## src/rtl/loader_pkg.sv

```systemverilog
// Shared types and constants for the instruction-memory loader.
// Holds the loader state enum plus byte-packing and address helpers.
package loader_pkg;

   typedef enum logic [1:0] {
      IDLE  = 2'd0,
      RECV  = 2'd1,
      WRITE = 2'd2,
      DONE  = 2'd3
   } load_state_e;

   localparam int unsigned BYTES_PER_WORD   = 4;
   localparam int unsigned WORD_BYTES_SHIFT = 2;
   localparam int unsigned BYTE_CNT_W       = 2;

   // Big-endian packing: earlier bytes end up in the more significant lanes.
   function automatic logic [31:0] shift_in_byte(input logic [31:0] word, input logic [7:0] data);
      return {word[23:0], data};
   endfunction

   function automatic logic [31:0] word_addr(input logic [31:0] base, input logic [15:0] index);
      return base + ({16'd0, index} << WORD_BYTES_SHIFT);
   endfunction

endpackage

```

## src/rtl/byte_packer.sv

```systemverilog
// Collects accepted image bytes into a 32-bit big-endian word and flags
// the handshake that completes a word.
module byte_packer
   import loader_pkg::*;
(
   input  logic        clk,
   input  logic        rst_n,
   input  logic        clr,
   input  logic        shift_en,
   input  logic [7:0]  byte_data,
   output logic [31:0] word_next,
   output logic        word_ready
);

   logic [31:0]           word_r;
   logic [BYTE_CNT_W-1:0] byte_cnt_r;

   // Shift register and byte counter; the counter wraps to zero after the fourth byte.
   always_ff @(posedge clk or negedge rst_n) begin
      if (!rst_n) begin
         word_r     <= 32'd0;
         byte_cnt_r <= {BYTE_CNT_W{1'b0}};
      end else if (clr) begin
         word_r     <= 32'd0;
         byte_cnt_r <= {BYTE_CNT_W{1'b0}};
      end else if (shift_en) begin
         word_r     <= shift_in_byte(word_r, byte_data);
         byte_cnt_r <= byte_cnt_r + {{(BYTE_CNT_W-1){1'b0}}, 1'b1};
      end else begin
         word_r     <= word_r;
         byte_cnt_r <= byte_cnt_r;
      end
   end

   // Word including the byte being accepted now, so the writer can register it directly.
   always_comb begin
      word_next = shift_in_byte(word_r, byte_data);
      if (shift_en && (byte_cnt_r == BYTE_CNT_W'(BYTES_PER_WORD - 1))) begin
         word_ready = 1'b1;
      end else begin
         word_ready = 1'b0;
      end
   end

endmodule

```

## src/rtl/instr_loader.sv

```systemverilog
// Instruction-memory writer: packs a byte stream into words, writes them at
// consecutive word addresses and holds the CPU in reset until the image is in.
module instr_loader
   import loader_pkg::*;
#(
   parameter int unsigned DEPTH     = 32,
   parameter logic [31:0] BASE_ADDR = 32'd0
) (
   input  logic        clk_i,
   input  logic        rst_i,
   input  logic        start_i,
   input  logic [15:0] word_count_i,
   input  logic        byte_valid_i,
   input  logic [7:0]  byte_data_i,
   output logic        byte_ready_o,
   output logic        mem_we_o,
   output logic [31:0] mem_addr_o,
   output logic [31:0] mem_data_o,
   output logic        busy_o,
   output logic        done_o,
   output logic        err_o,
   output logic        cpu_rst_o
);

   load_state_e state_r;
   logic [15:0] count_r;
   logic [15:0] index_r;
   logic [15:0] index_next_s;
   logic        accept_s;
   logic        clr_s;
   logic        count_over_s;
   logic        count_zero_s;
   logic        word_ready_s;
   logic [31:0] word_next_s;

   // Start classification and handshake decode; byte_ready_o is registered so no input reaches an output.
   always_comb begin
      count_over_s = ({16'd0, word_count_i} > DEPTH);
      count_zero_s = (word_count_i == 16'd0);
      accept_s     = byte_valid_i && byte_ready_o;
      index_next_s = index_r + 16'd1;
      if (start_i && (state_r == IDLE || state_r == DONE) && !count_over_s && !count_zero_s) begin
         clr_s = 1'b1;
      end else begin
         clr_s = 1'b0;
      end
   end

   byte_packer u_packer (
      .clk        (clk_i),
      .rst_n      (rst_i),
      .clr        (clr_s),
      .shift_en   (accept_s),
      .byte_data  (byte_data_i),
      .word_next  (word_next_s),
      .word_ready (word_ready_s)
   );

   // Load sequencer with all interface outputs registered.
   always_ff @(posedge clk_i or negedge rst_i) begin
      if (!rst_i) begin
         state_r      <= IDLE;
         count_r      <= 16'd0;
         index_r      <= 16'd0;
         byte_ready_o <= 1'b0;
         mem_we_o     <= 1'b0;
         mem_addr_o   <= 32'd0;
         mem_data_o   <= 32'd0;
         busy_o       <= 1'b0;
         done_o       <= 1'b0;
         err_o        <= 1'b0;
         cpu_rst_o    <= 1'b0;
      end else begin
         mem_we_o <= 1'b0;
         case (state_r)
            IDLE, DONE: begin
               if (start_i) begin
                  if (count_over_s) begin
                     err_o     <= 1'b1;
                     done_o    <= 1'b0;
                     cpu_rst_o <= 1'b0;
                     state_r   <= IDLE;
                  end else if (count_zero_s) begin
                     err_o     <= 1'b0;
                     done_o    <= 1'b1;
                     cpu_rst_o <= 1'b1;
                     state_r   <= DONE;
                  end else begin
                     count_r      <= word_count_i;
                     index_r      <= 16'd0;
                     err_o        <= 1'b0;
                     done_o       <= 1'b0;
                     cpu_rst_o    <= 1'b0;
                     busy_o       <= 1'b1;
                     byte_ready_o <= 1'b1;
                     state_r      <= RECV;
                  end
               end else begin
                  state_r <= state_r;
               end
            end
            RECV: begin
               if (word_ready_s) begin
                  mem_we_o     <= 1'b1;
                  mem_addr_o   <= word_addr(BASE_ADDR, index_r);
                  mem_data_o   <= word_next_s;
                  byte_ready_o <= 1'b0;
                  state_r      <= WRITE;
               end else begin
                  state_r <= RECV;
               end
            end
            WRITE: begin
               index_r <= index_next_s;
               if (index_next_s == count_r) begin
                  busy_o    <= 1'b0;
                  done_o    <= 1'b1;
                  cpu_rst_o <= 1'b1;
                  state_r   <= DONE;
               end else begin
                  byte_ready_o <= 1'b1;
                  state_r      <= RECV;
               end
            end
            default: begin
               byte_ready_o <= 1'b0;
               busy_o       <= 1'b0;
               cpu_rst_o    <= 1'b0;
               state_r      <= IDLE;
            end
         endcase
      end
   end

endmodule

```

## config.mk

```make
export PLATFORM = ihp-sg13g2
export DESIGN_NAME = instr_loader
export DESIGN_NICKNAME = d
export VERILOG_FILES = /design/src/rtl/loader_pkg.sv /design/src/rtl/byte_packer.sv /design/src/rtl/instr_loader.sv
export SDC_FILE = /design/constraint.sdc
export NUM_CORES = 1
export LEC_CHECK = 0
export BUFFER_PORTS_ARGS = -buffer_cell sg13g2_buf_2
export CORE_ASPECT_RATIO = 2
export CORE_MARGIN = 20
export CORE_UTILIZATION = 29
export DETAILED_ROUTE_END_ITERATION = 12
export PLACE_DENSITY = 0.57
export SYNTH_ARGS = -nofsm -noshare
export SYNTH_HDL_FRONTEND = slang
export SYNTH_SLANG_ARGS = --single-unit
```

## constraint.sdc

```tcl
create_clock -name clk_i -period 1.7 [get_ports clk_i]
set_clock_uncertainty 0.05 [all_clocks]
set_input_delay 0.085 -clock clk_i [delete_from_list [all_inputs] [get_ports clk_i]]
set_output_delay 0.085 -clock clk_i [all_outputs]
set_load 0.1 [all_outputs]
```

==> results of run 1 <==
registers in the layout, summed over array words and instances, names as in the netlist:
signal	count
byte_ready_o	1
busy_o	1
mem_addr_o	16
mem_data_o	32
err_o	1
u_packer.byte_cnt_r	2
count_r	16
mem_we_o	1
u_packer.word_r	24
cpu_rst_o	1
state_r	2
index_r	16
power groups by stage:
stage                     Clock [mW]  Combinational [mW]  Sequential [mW]
after global routing            4.06                3.91             5.50
final                           3.88                3.69             5.41
after global placement             0                3.65             5.40
after CTS                       3.91                3.73             5.42
after detailed placement           0                3.69             5.44
after floorplan                    0                1.45             7.01
final cells by class:
type,count,share of cell area
tie,16,0.00939
clock inverter,15,0.00660
inverter,13,0.00572
multi-input combinational,336,0.290
sequential,113,0.447
timing repair buffer,158,0.119
clock buffer,49,0.122
metal layers:
| layer | routed length (microns) | vias up |
|---|---|---|
| Metal5 | 0 | - |
| Metal4 | 590 | 0 |
| Metal3 | 7960 | 105 |
| Metal2 | 11600 | 1989 |
| Metal1 | - | 2195 |
logic make-up after synthesis:
group | Yosys count | synth area share
and+or+nand+nor | 180 | 0.159
DFF | 113 | 0.558
AOI/OAI and AO/OA | 89 | 0.0852
buffers and inverters | 73 | 0.0803
muxes | 52 | 0.0953
xor gates and xnor gates | 15 | 0.0219
other | 1 | 0.000732
what timing repair did:
action | CTS | global route
gates resized for setup | 0 | 1
endpoints found under the setup margin | 0 | 1
hold buffers | 17 | 0
setup buffers | 0 | 0
endpoints found under the hold margin | 26 | 0
through the flow:
stage                     instance area, sq um  worst slack (ps)
after global placement                   10500               194
after global routing                     12400              16.1
after floorplan                          10000               117
after detailed placement                 10500               123
final                                    12400               128
after CTS                                12400               134
path summary, 6_finish.rpt:
kind	from	end	cells after the start
min in group asynchronous	rst_i	mem_data_o[22]	2
max	index_r[3]	cpu_rst_o	6
min	word_count_i[6]	state_r[0]	7
min reg2reg	count_r[15]	count_r[15]	1
max in group asynchronous	rst_i	mem_data_o[10]	4
max reg2reg	index_r[3]	cpu_rst_o	6
synthesized netlist by cell type (all sizes together):
master and count:
nand2b 6, nor2 27, xnor2 11, nand4 10
nand3b 1, a21oi 37, and2 9, buf 60
nor3 7, nor2b 12, or3 1, a22oi 5
mux2 52, tielo 1, and4 6, a221oi 2
nand3 15, dfrbpq 113, nor4 5, nand2 74
or2 1, inv 13, and3 2, a21o 5
or4 4, xor2 4, o21ai 40
critical path: stages, from the launching register on:
cell	delay, ps
dfrbpq_1	230
and4_2	280
and4_1	290
nand4_1	190
and4_1	150
or4_1	170
o21ai_1	80
==> summary.md, run 1 <==
| Metric | Value |
|---|---|
| Clock group share of total power | `0.299` |
| DP HPWL | `around 16 mm` |
| Gate Count Post-Synth | `between 500 and 600` |
| Leak Pwr | `1420 nW` |
| First-pass GRT wire length | `30.3 mm` |
| Placed Instances | `619` |
| Vias/cell | `approximately 6` |
| Drt initial violations | `331` |
| Antenna fix cells | `0` |
| CORE AREA | `33600 sq um` |
| Detailed-router iteration count before antenna repair | `4` |
| Area grow syn2layout | `24.7%` |
| Max-fanout violation count | `1` |
| Multi-input gate area | `3590 sq um` |
| Min Clock Period, post-route | `roughly 1600 ps` |
| Synthesized area per cell | `19.0 sq um` |
| Final hold viol count | `0` |
| Clk sinks | `113` |
| Final Wtd Congestion | `0.514` |
| Synth top area share | `0.558` |
| DRC errors left | `0` |
| Metal2 GRT Util | `0.152` |
| Global Route Usage Sum | `0.0533` |
| # rows | `68` |
| Tap cells | `0` |
| Crit Path Class | `flip-flop to flip-flop` |
| Sequential share of power | `0.416` |
| Worst-Skew Late Latency | `about 360 ps` |
| Critical Path RT | `1890 ps` |
| CTS Root Cell | `buf_8` |
| CP Capture Type | `flip-flop` |
| Yosys warns | `1` |
| Cell taking the most area after synthesis | `dfrbpq_1` |
| Post-synthesis sequential area ratio | `0.558` |
| Worst ir drop on vdd | `between 15000 and 20000 uV` |
| Slew Viols, Final | `0` |
| Wire per inst | `28.8 microns` |
| Grt Metal3 use | `0.0698` |
| Final WL | `~20 mm` |
| Startpoint class of the critical path | `flip-flop` |
| Metal4 usage | `0.000705` |
| Most common cell after layout, fill and taps aside | `dfrbpq_1` |
| Rel. slew slack | `0.863` |
| Final worst-path cycle share | `0.925` |
| Nets | `slightly above 700` |
| Max cap viols | `0` |
| GRT busiest layer | `Metal2` |
| WP data arrival | `~1800 ps` |
| Slew @ Worst Pin | `roughly 340 ps` |
| Post-Syn Area | `9920 sq um` |
| Die area | `approximately 52000 sq um` |
| Comb pwr share | `0.285` |
| Cell Int Power | `8.76 mW` |
| Yosys cell types | `36` |
| Gr ovfl total | `0` |
| Storage element area | `~5500 sq um` |
| Commonest non-fill, non-tap cells in the layout | `dfrbpq_1, buf_2, nand2_1, buf_1, mux2_1` |
| Pwr dens | `1050 nW/um^2` |
| Power Total | `roughly 13 mW` |
| Fill count | `2048` |
| CTS buffer count | `49` |
| Worst-path maximum fanout | `8` |
| Die X | `171 microns` |
| Status | `finished with violations` |
| #FFs+latches synth | `113` |
| Die height | `around 300 microns` |
| H-tree Lvls | `5` |
| ANT nets after route | `0` |
| IO Count | `between 90 and 100` |
| Number of global-route vias before repair | `4182` |
| Share of cells above drive strength 1 | `0.207` |
| Final std cells w/o fill | `700` |
| Setup_tns | `0 ps` |
| Initial Util | `0.296` |
| Hold WC Path Type | `input pin to flip-flop` |
| Maximum clock frequency | `about 0.64 GHz` |
| R2R setup slack | `130 ps` |
| Largest net degree at the start of global routing | `17` |
| Port Buf Inserts | `81` |
| Vias | `4289` |
| Ranking of synthesized cells by area | `dfrbpq_1, mux2_1, nand2_1, o21ai_1, a21oi_1` |
| Reg clk slew, reported paths | `roughly 20 ps` |
| NetSw | `roughly 4.2 mW` |
| RSZ-0062 raised after global routing | `false` |
| Antenna violations before repair | `0` |
| CTS tree | `done` |
| Switching Fraction | `0.325` |
| Fin util | `0.369` |
| Clock Tree Buf Depth | `3` |
| Final hold slack | `163 ps` |
| Setup violators final | `0` |
| Violated checks | `max-fanout violations` |
Note: power is estimated with default switching activity, not from simulation.
==> run 2, diff against run 1 <==
--- a/config.mk
+++ b/config.mk
@@ -8,9 +8,9 @@
 export BUFFER_PORTS_ARGS = -buffer_cell sg13g2_buf_2
 export CORE_ASPECT_RATIO = 2
 export CORE_MARGIN = 20
-export CORE_UTILIZATION = 29
+export CORE_UTILIZATION = 30
 export DETAILED_ROUTE_END_ITERATION = 12
-export PLACE_DENSITY = 0.57
+export PLACE_DENSITY = 0.58
 export SYNTH_ARGS = -nofsm -noshare
 export SYNTH_HDL_FRONTEND = slang
 export SYNTH_SLANG_ARGS = --single-unit
==> summary.md, run 2 (same netlist as run 1, synthesis figures left out) <==
| Metric | Value |
|---|---|
| Post-cts sizing count | `0 (unchanged)` |
| Max-fanout violation count | `1 (unchanged)` |
| Cell Int Power | `8.77 mW (about the same)` |
| Switching Fraction | `0.324 (-0.000802)` |
| Share of cells above drive strength 1 | `0.206 (-0.00147)` |
| Drt initial violations | `224 (-32%)` |
| RSZ-0062 raised after global routing | `false` |
| Comb pwr share | `0.285 (about the same)` |
| Tap cells | `0 (unchanged)` |
| IO Count | `98 (unchanged)` |
| Placed Instances | `622 (+0.48%)` |
| First-pass GRT wire length | `30.9 mm (+1.8%)` |
| R2R setup slack | `150 ps (+20 ps)` |
| Wire per inst | `28.5 microns (-0.92%)` |
| Leak Pwr | `1350 nW (-5.4%)` |
| Clock group share of total power | `0.298 (about the same)` |
| Maximum clock frequency | `0.643 GHz (+1.1%)` |
| CP Capture Type | `flip-flop` |
| Gr ovfl total | `0 (unchanged)` |
| Final WL | `20.1 mm (-0.21%)` |
| CTS buffer count | `49 (unchanged)` |
| Fin util | `0.382 (+0.0131)` |
| Min Clock Period, post-route | `1550 ps (-17.1 ps)` |
| Vias/cell | `6.07 (-0.89%)` |
| Final hold viol count | `0 (unchanged)` |
| Startpoint class of the critical path | `flip-flop` |
| Port Buf Inserts | `81 (unchanged)` |
| Max FFs per register | `32 (unchanged)` |
| WP data arrival | `1740 ps (-20 ps)` |
| DRC errors left | `0 (unchanged)` |
| Status | `finished with violations` |
| Global Route Usage Sum | `0.0555 (+0.00220)` |
| Worst-Skew Late Latency | `370 ps (about the same)` |
| Setup violators final | `0 (unchanged)` |
| DP HPWL | `15.7 mm (-0.97%)` |
| Nets | `720 (+0.70%)` |
| Initial Util | `0.306 (+0.0100)` |
| Antenna violations before repair | `0 (unchanged)` |
| H-tree Lvls | `5 (unchanged)` |
| Die height | `297 microns (-1.5%)` |
| Critical Path RT | `1880 ps (about the same)` |
| CORE AREA | `32500 sq um (-3.3%)` |
| Commonest non-fill, non-tap cells in the layout | `dfrbpq_1, buf_2, nand2_1, buf_1, mux2_1` |
| Final Wtd Congestion | `0.543 (+5.6%)` |
| Pwr dens | `1050 nW/um^2 (-0.21%)` |
| # rows | `67 (-1.5%)` |
| CTS Root Cell | `buf_8` |
| NetSw | `4.20 mW (-0.32%)` |
| Clock Tree Buf Depth | `3 (unchanged)` |
| Rel. slew slack | `0.878 (+0.0159)` |
| Number of global-route vias before repair | `4312 (+3.1%)` |
| Reg clk slew, reported paths | `20 ps (about the same)` |
| Violated checks | `max-fanout violations` |
| Worst ir drop on vdd | `7700 uV (-49%)` |
| Worst-path maximum fanout | `8 (unchanged)` |
| Fill count | `1996 (-2.5%)` |
| Biggest regs | `mem_data_o: 32 flops, u_packer.word_r: 24 flops` |
| Die X | `169 microns (-1.3%)` |
| Clk sinks | `113 (unchanged)` |
| Antenna fix cells | `0 (unchanged)` |
| Die area | `50100 sq um (-2.7%)` |
| Final worst-path cycle share | `0.915 (-0.0101)` |
| Vias | `4281 (-0.19%)` |
| Slew Viols, Final | `0 (unchanged)` |
| Crit Path Class | `flip-flop to flip-flop` |
| Sequential share of power | `0.417 (about the same)` |
| Final std cells w/o fill | `705 (+0.71%)` |
| Largest net degree at the start of global routing | `17 (unchanged)` |
| Hold WC Path Type | `input pin to flip-flop` |
| CTS tree | `done` |
| Max cap viols | `0 (unchanged)` |
| Most common cell after layout, fill and taps aside | `dfrbpq_1` |
| Setup_tns | `0 ps (unchanged)` |
| Area grow syn2layout | `24.9%` |
| ANT nets after route | `0 (unchanged)` |
| Largest register by flop count | `mem_data_o` |
| Slew @ Worst Pin | `305 ps (-39.8 ps)` |
| Detailed-router iteration count before antenna repair | `4 (unchanged)` |
| Power Total | `13.0 mW (about the same)` |
==> run 2: cell types whose count changed in the layout (fill, tap and decap cells not counted), sizes merged <==
cell	change
buf	+6
dlygate4sd3	-1
==> run 2: final timing paths <==
| path | from | end | depth (start not counted) |
|---|---|---|---|
| max reg2reg | index_r[5] | cpu_rst_o | 6 |
| max | index_r[5] | cpu_rst_o | 6 |
| min reg2reg | mem_addr_o[16] | mem_addr_o[16] | 2 |
| min in group asynchronous | rst_i | mem_data_o[22] | 2 |
| min | byte_valid_i | u_packer.byte_cnt_r[1] | 5 |
| max in group asynchronous | rst_i | count_r[4] | 5 |
==> run 2: worst max-delay path, stage by stage, from the launching register on <==
cell,delay (ps)
dfrbpq_1,240
and4_1,280
and4_1,290
nand4_1,170
and4_1,140
or4_1,170
o21ai_1,80
==> run 2: layer usage <==
metal   wire, microns  vias to the layer above  global-route usage
Metal3           8200                       84              0.0780
Metal5              0                        -                   0
Metal4            672                        0            0.000808
Metal2          11200                     1991               0.152
Metal1              -                     2206                   -
==> run 2: area by class of cell <==
| cell class | count | area, sq um | share of cell area |
|---|---|---|---|
| repair buffers | 163 | 1500 | 0.121 |
| flip-flops and latches | 113 | 5540 | 0.447 |
| multi-input cells | 336 | 3580 | 0.289 |
| clock buffers | 49 | 1500 | 0.121 |
| clock inverters | 15 | 81.6 | 0.00659 |
| inverters | 13 | 70.8 | 0.00571 |
| tie cells | 16 | 116 | 0.00937 |
==> run 2: through the flow <==
step / hold WS [ps] / setup WS, ps / area [sq um]
2_1_floorplan: 132 / 117 / 10000
3_3_place_gp: 219 / 214 / 10500
3_5_place_dp: 221 / 144 / 10500
4_1_cts: 9.18 / 123 / 12400
5_1_grt: 28.9 / 48.8 / 12400
6_report: 32.9 / 145 / 12400
==> run 2: repair_timing <==
item                                   in CTS  in global routing
setup endpoints to repair                   0                  4
endpoints found under the hold margin      26                  0
hold buffers                               16                  0
setup buffers                               0                  3
==> run 2: power by group through the flow <==
| stage | registers, mW | clock network [mW] | logic [mW] |
|---|---|---|---|
| final | 5.41 | 3.87 | 3.69 |
| after global routing | 5.50 | 4.05 | 3.91 |
| after CTS | 5.42 | 3.91 | 3.73 |
| after detailed placement | 5.44 | 0 | 3.69 |
| after global placement | 5.41 | 0 | 3.66 |
| after floorplan | 7.01 | 0 | 1.45 |
==> run 3, diff against run 2 <==
--- a/config.mk
+++ b/config.mk
@@ -7,10 +7,10 @@
 export LEC_CHECK = 0
 export BUFFER_PORTS_ARGS = -buffer_cell sg13g2_buf_2
 export CORE_ASPECT_RATIO = 2
-export CORE_MARGIN = 20
+export CORE_MARGIN = 35
 export CORE_UTILIZATION = 30
 export DETAILED_ROUTE_END_ITERATION = 12
-export PLACE_DENSITY = 0.58
+export PLACE_DENSITY = 0.6
 export SYNTH_ARGS = -nofsm -noshare
 export SYNTH_HDL_FRONTEND = slang
 export SYNTH_SLANG_ARGS = --single-unit
==> constraint.sdc (replaced) <==
create_clock -name clk_i -period 1.4 [get_ports clk_i]
set_clock_uncertainty 0.05 [all_clocks]
set_input_delay 0.07 -clock clk_i [delete_from_list [all_inputs] [get_ports clk_i]]
set_output_delay 0.07 -clock clk_i [all_outputs]
set_load 0.1 [all_outputs]
==> summary.md, run 3 (same netlist as run 1, synthesis figures left out) <==
| Metric | Value |
|---|---|
| Reg clk slew, reported paths | `20 ps (about the same)` |
| Status | `finished with violations` |
| Global Route Usage Sum | `0.0464 (-0.00909)` |
| Final hold viol count | `0 (unchanged)` |
| Final Wtd Congestion | `0.559 (+2.9%)` |
| Post-DP Area | `10700 sq um (+1.9%)` |
| Maximum clock frequency | `0.703 GHz (+9.3%)` |
| Port Buf Inserts | `81 (unchanged)` |
| Vias/cell | `5.90 (-2.8%)` |
| Final WL | `22.7 mm (+13%)` |
| Leak Pwr | `1330 nW (-1.2%)` |
| Most common cell after layout, fill and taps aside | `dfrbpq_1` |
| Largest stage delay, worst path | `220 ps (-70 ps)` |
| CP Capture Type | `flip-flop` |
| Placed Instances | `645 (+3.7%)` |
| Design Area, Final | `12700 sq um (+2.7%)` |
| Slew Viols, Final | `0 (unchanged)` |
| # rows | `67 (unchanged)` |
| Final worst slack | `-21.8 ps (-167 ps)` |
| DRC errors left | `0 (unchanged)` |
| Hold depth | `5 (unchanged)` |
| Die area | `65000 sq um (+30%)` |
| Worst-Skew Late Latency | `370 ps (about the same)` |
| Startpoint class of the critical path | `flip-flop` |
| Number of global-route vias before repair | `4374 (+1.4%)` |
| Max-fanout violation count | `1 (unchanged)` |
| Largest net degree at the start of global routing | `17 (unchanged)` |
| Worst ir drop on vdd | `20200 uV (+160%)` |
| Setup violators final | `1 (+1)` |
| Worst-path maximum fanout | `5 (-3)` |
| Share of cells above drive strength 1 | `0.235 (+0.0294)` |
| DP HPWL | `17.6 mm (+12%)` |
| Gr ovfl total | `0 (unchanged)` |
| Commonest non-fill, non-tap cells in the layout | `dfrbpq_1, buf_2, buf_1, nand2_1, mux2_1` |
| Hold WC Path Type | `input pin to flip-flop` |
| Critical Path RT | `1590 ps (-290 ps)` |
| Min Clock Period, post-route | `1420 ps (-133 ps)` |
| CORE AREA | `32500 sq um (unchanged)` |
| RSZ-0062 raised after global routing | `true` |
| Clock Tree Buf Depth | `3 (unchanged)` |
| Biggest regs | `mem_data_o: 32 flops, u_packer.word_r: 24 flops` |
| ANT nets after route | `0 (unchanged)` |
| Slew @ Worst Pin | `235 ps (-69.5 ps)` |
| Fin util | `0.392 (+0.0102)` |
| CTS tree | `done` |
| R2R depth | `6 (unchanged)` |
| Vias | `4345 (+1.5%)` |
| Drt initial violations | `194 (-13%)` |
| Initial Util | `0.306 (unchanged)` |
| Slowest CP cell | `and4_2` |
| Rel. slew slack | `0.906 (+0.0277)` |
| Wire per inst | `30.8 microns (+7.9%)` |
| Antenna fix cells | `0 (unchanged)` |
| Detailed-router iteration count before antenna repair | `5 (+1)` |
| First-pass GRT wire length | `33.3 mm (+8.0%)` |
| Final std cells w/o fill | `736 (+4.4%)` |
| Die height | `327 microns (+10%)` |
| Final hold slack | `33.0 ps (+0.0392 ps)` |
| Largest register by flop count | `mem_data_o` |
| Antenna violations before repair | `0 (unchanged)` |
| Max cap viols | `0 (unchanged)` |
| Die X | `199 microns (+18%)` |
| Multi-input gate area | `3630 sq um (+1.4%)` |
| Storage element area | `5540 sq um (+0.16%)` |
| Setup_tns | `-21.8 ps (-21.8 ps)` |
| Crit Path Class | `flip-flop to flip-flop` |
| Pwr dens | `1260 nW/um^2 (+20%)` |
| Cell Chain, Critical Path | `and4_2 > and4_2 > nand4_1 > and4_1 > or4_1 > o21ai_1` |
| Clk sinks | `113 (unchanged)` |
| WP data arrival | `1610 ps (-130 ps)` |
| Final worst-path cycle share | `1.02 (+0.101)` |
| Tap cells | `0 (unchanged)` |
| Nets | `751 (+4.3%)` |
| Area grow syn2layout | `28.2%` |
| CTS buffer count | `49 (unchanged)` |
| Violated checks | `max-fanout violations, negative setup slack` |
| R2R setup slack | `-20 ps (-170 ps)` |
| CTS Root Cell | `buf_8` |
| IO Count | `98 (unchanged)` |
| Fill count | `1976 (-1.0%)` |
| Max FFs per register | `32 (unchanged)` |
| H-tree Lvls | `5 (unchanged)` |
| Most frequent CP cell | `and4_2` |
-- run 3: cell types whose count changed in the layout (fill, tap and decap cells not counted), sizes merged --
cell,change
buf,+31
-- run 3: final timing paths --
check                                  start                      to
worst max-delay path              index_r[8]              state_r[1]
worst min-delay path            byte_valid_i  u_packer.byte_cnt_r[1]
worst max register to register    index_r[8]              state_r[1]
worst min register to register    count_r[7]              count_r[7]
max in group asynchronous              rst_i              count_r[9]
min in group asynchronous              rst_i          mem_data_o[12]
-- run 3: layout make-up --
class | instances | area share
sequential | 113 | 0.436
multi-input combinational | 336 | 0.286
timing repair buffer | 194 | 0.139
clock buffer | 49 | 0.118
tie | 16 | 0.00913
clock inverter | 15 | 0.00642
inverter | 13 | 0.00556
-- run 3: worst max-delay path, delay by kind of cell (launching register included) --
kind             cells  cell delay (ps)
AND/OR/NAND/NOR      5              930
flip-flops           1              210
AO/OA/AOI/OAI        1              100
-- run 3: through the flow --
step | power (mW) | setup slack [ps]
after floorplan | 10.3 | 12.1
after global placement | 11.1 | 15.7
after detailed placement | 11.2 | 13.2
after CTS | 16.1 | 1.73
after global routing | 16.6 | -60.5
final | 16.0 | -21.8
-- run 3: report_power, final --
part / switching (mW) / internal, mW
combinational: 3.42 / 1.28
sequential: 0.486 / 6.03
clock: 1.34 / 3.41
-- run 3: timing repair --
action                                 CTS  global route
endpoints found under the hold margin   27             0
resized for setup                        0            19
hold buffers                            16             0
pin swaps                                4            13
setup buffers                            1            10
setup endpoints to repair                2            71
-- run 3: layer usage --
metal / routed length (microns) / GRT usage / share of wire
Metal3: 9080 / 0.0646 / 0.40
Metal4: 685 / 0.00267 / 0.030
Metal5: 2 / 0 / 0.000088
Metal2: 12900 / 0.125 / 0.57
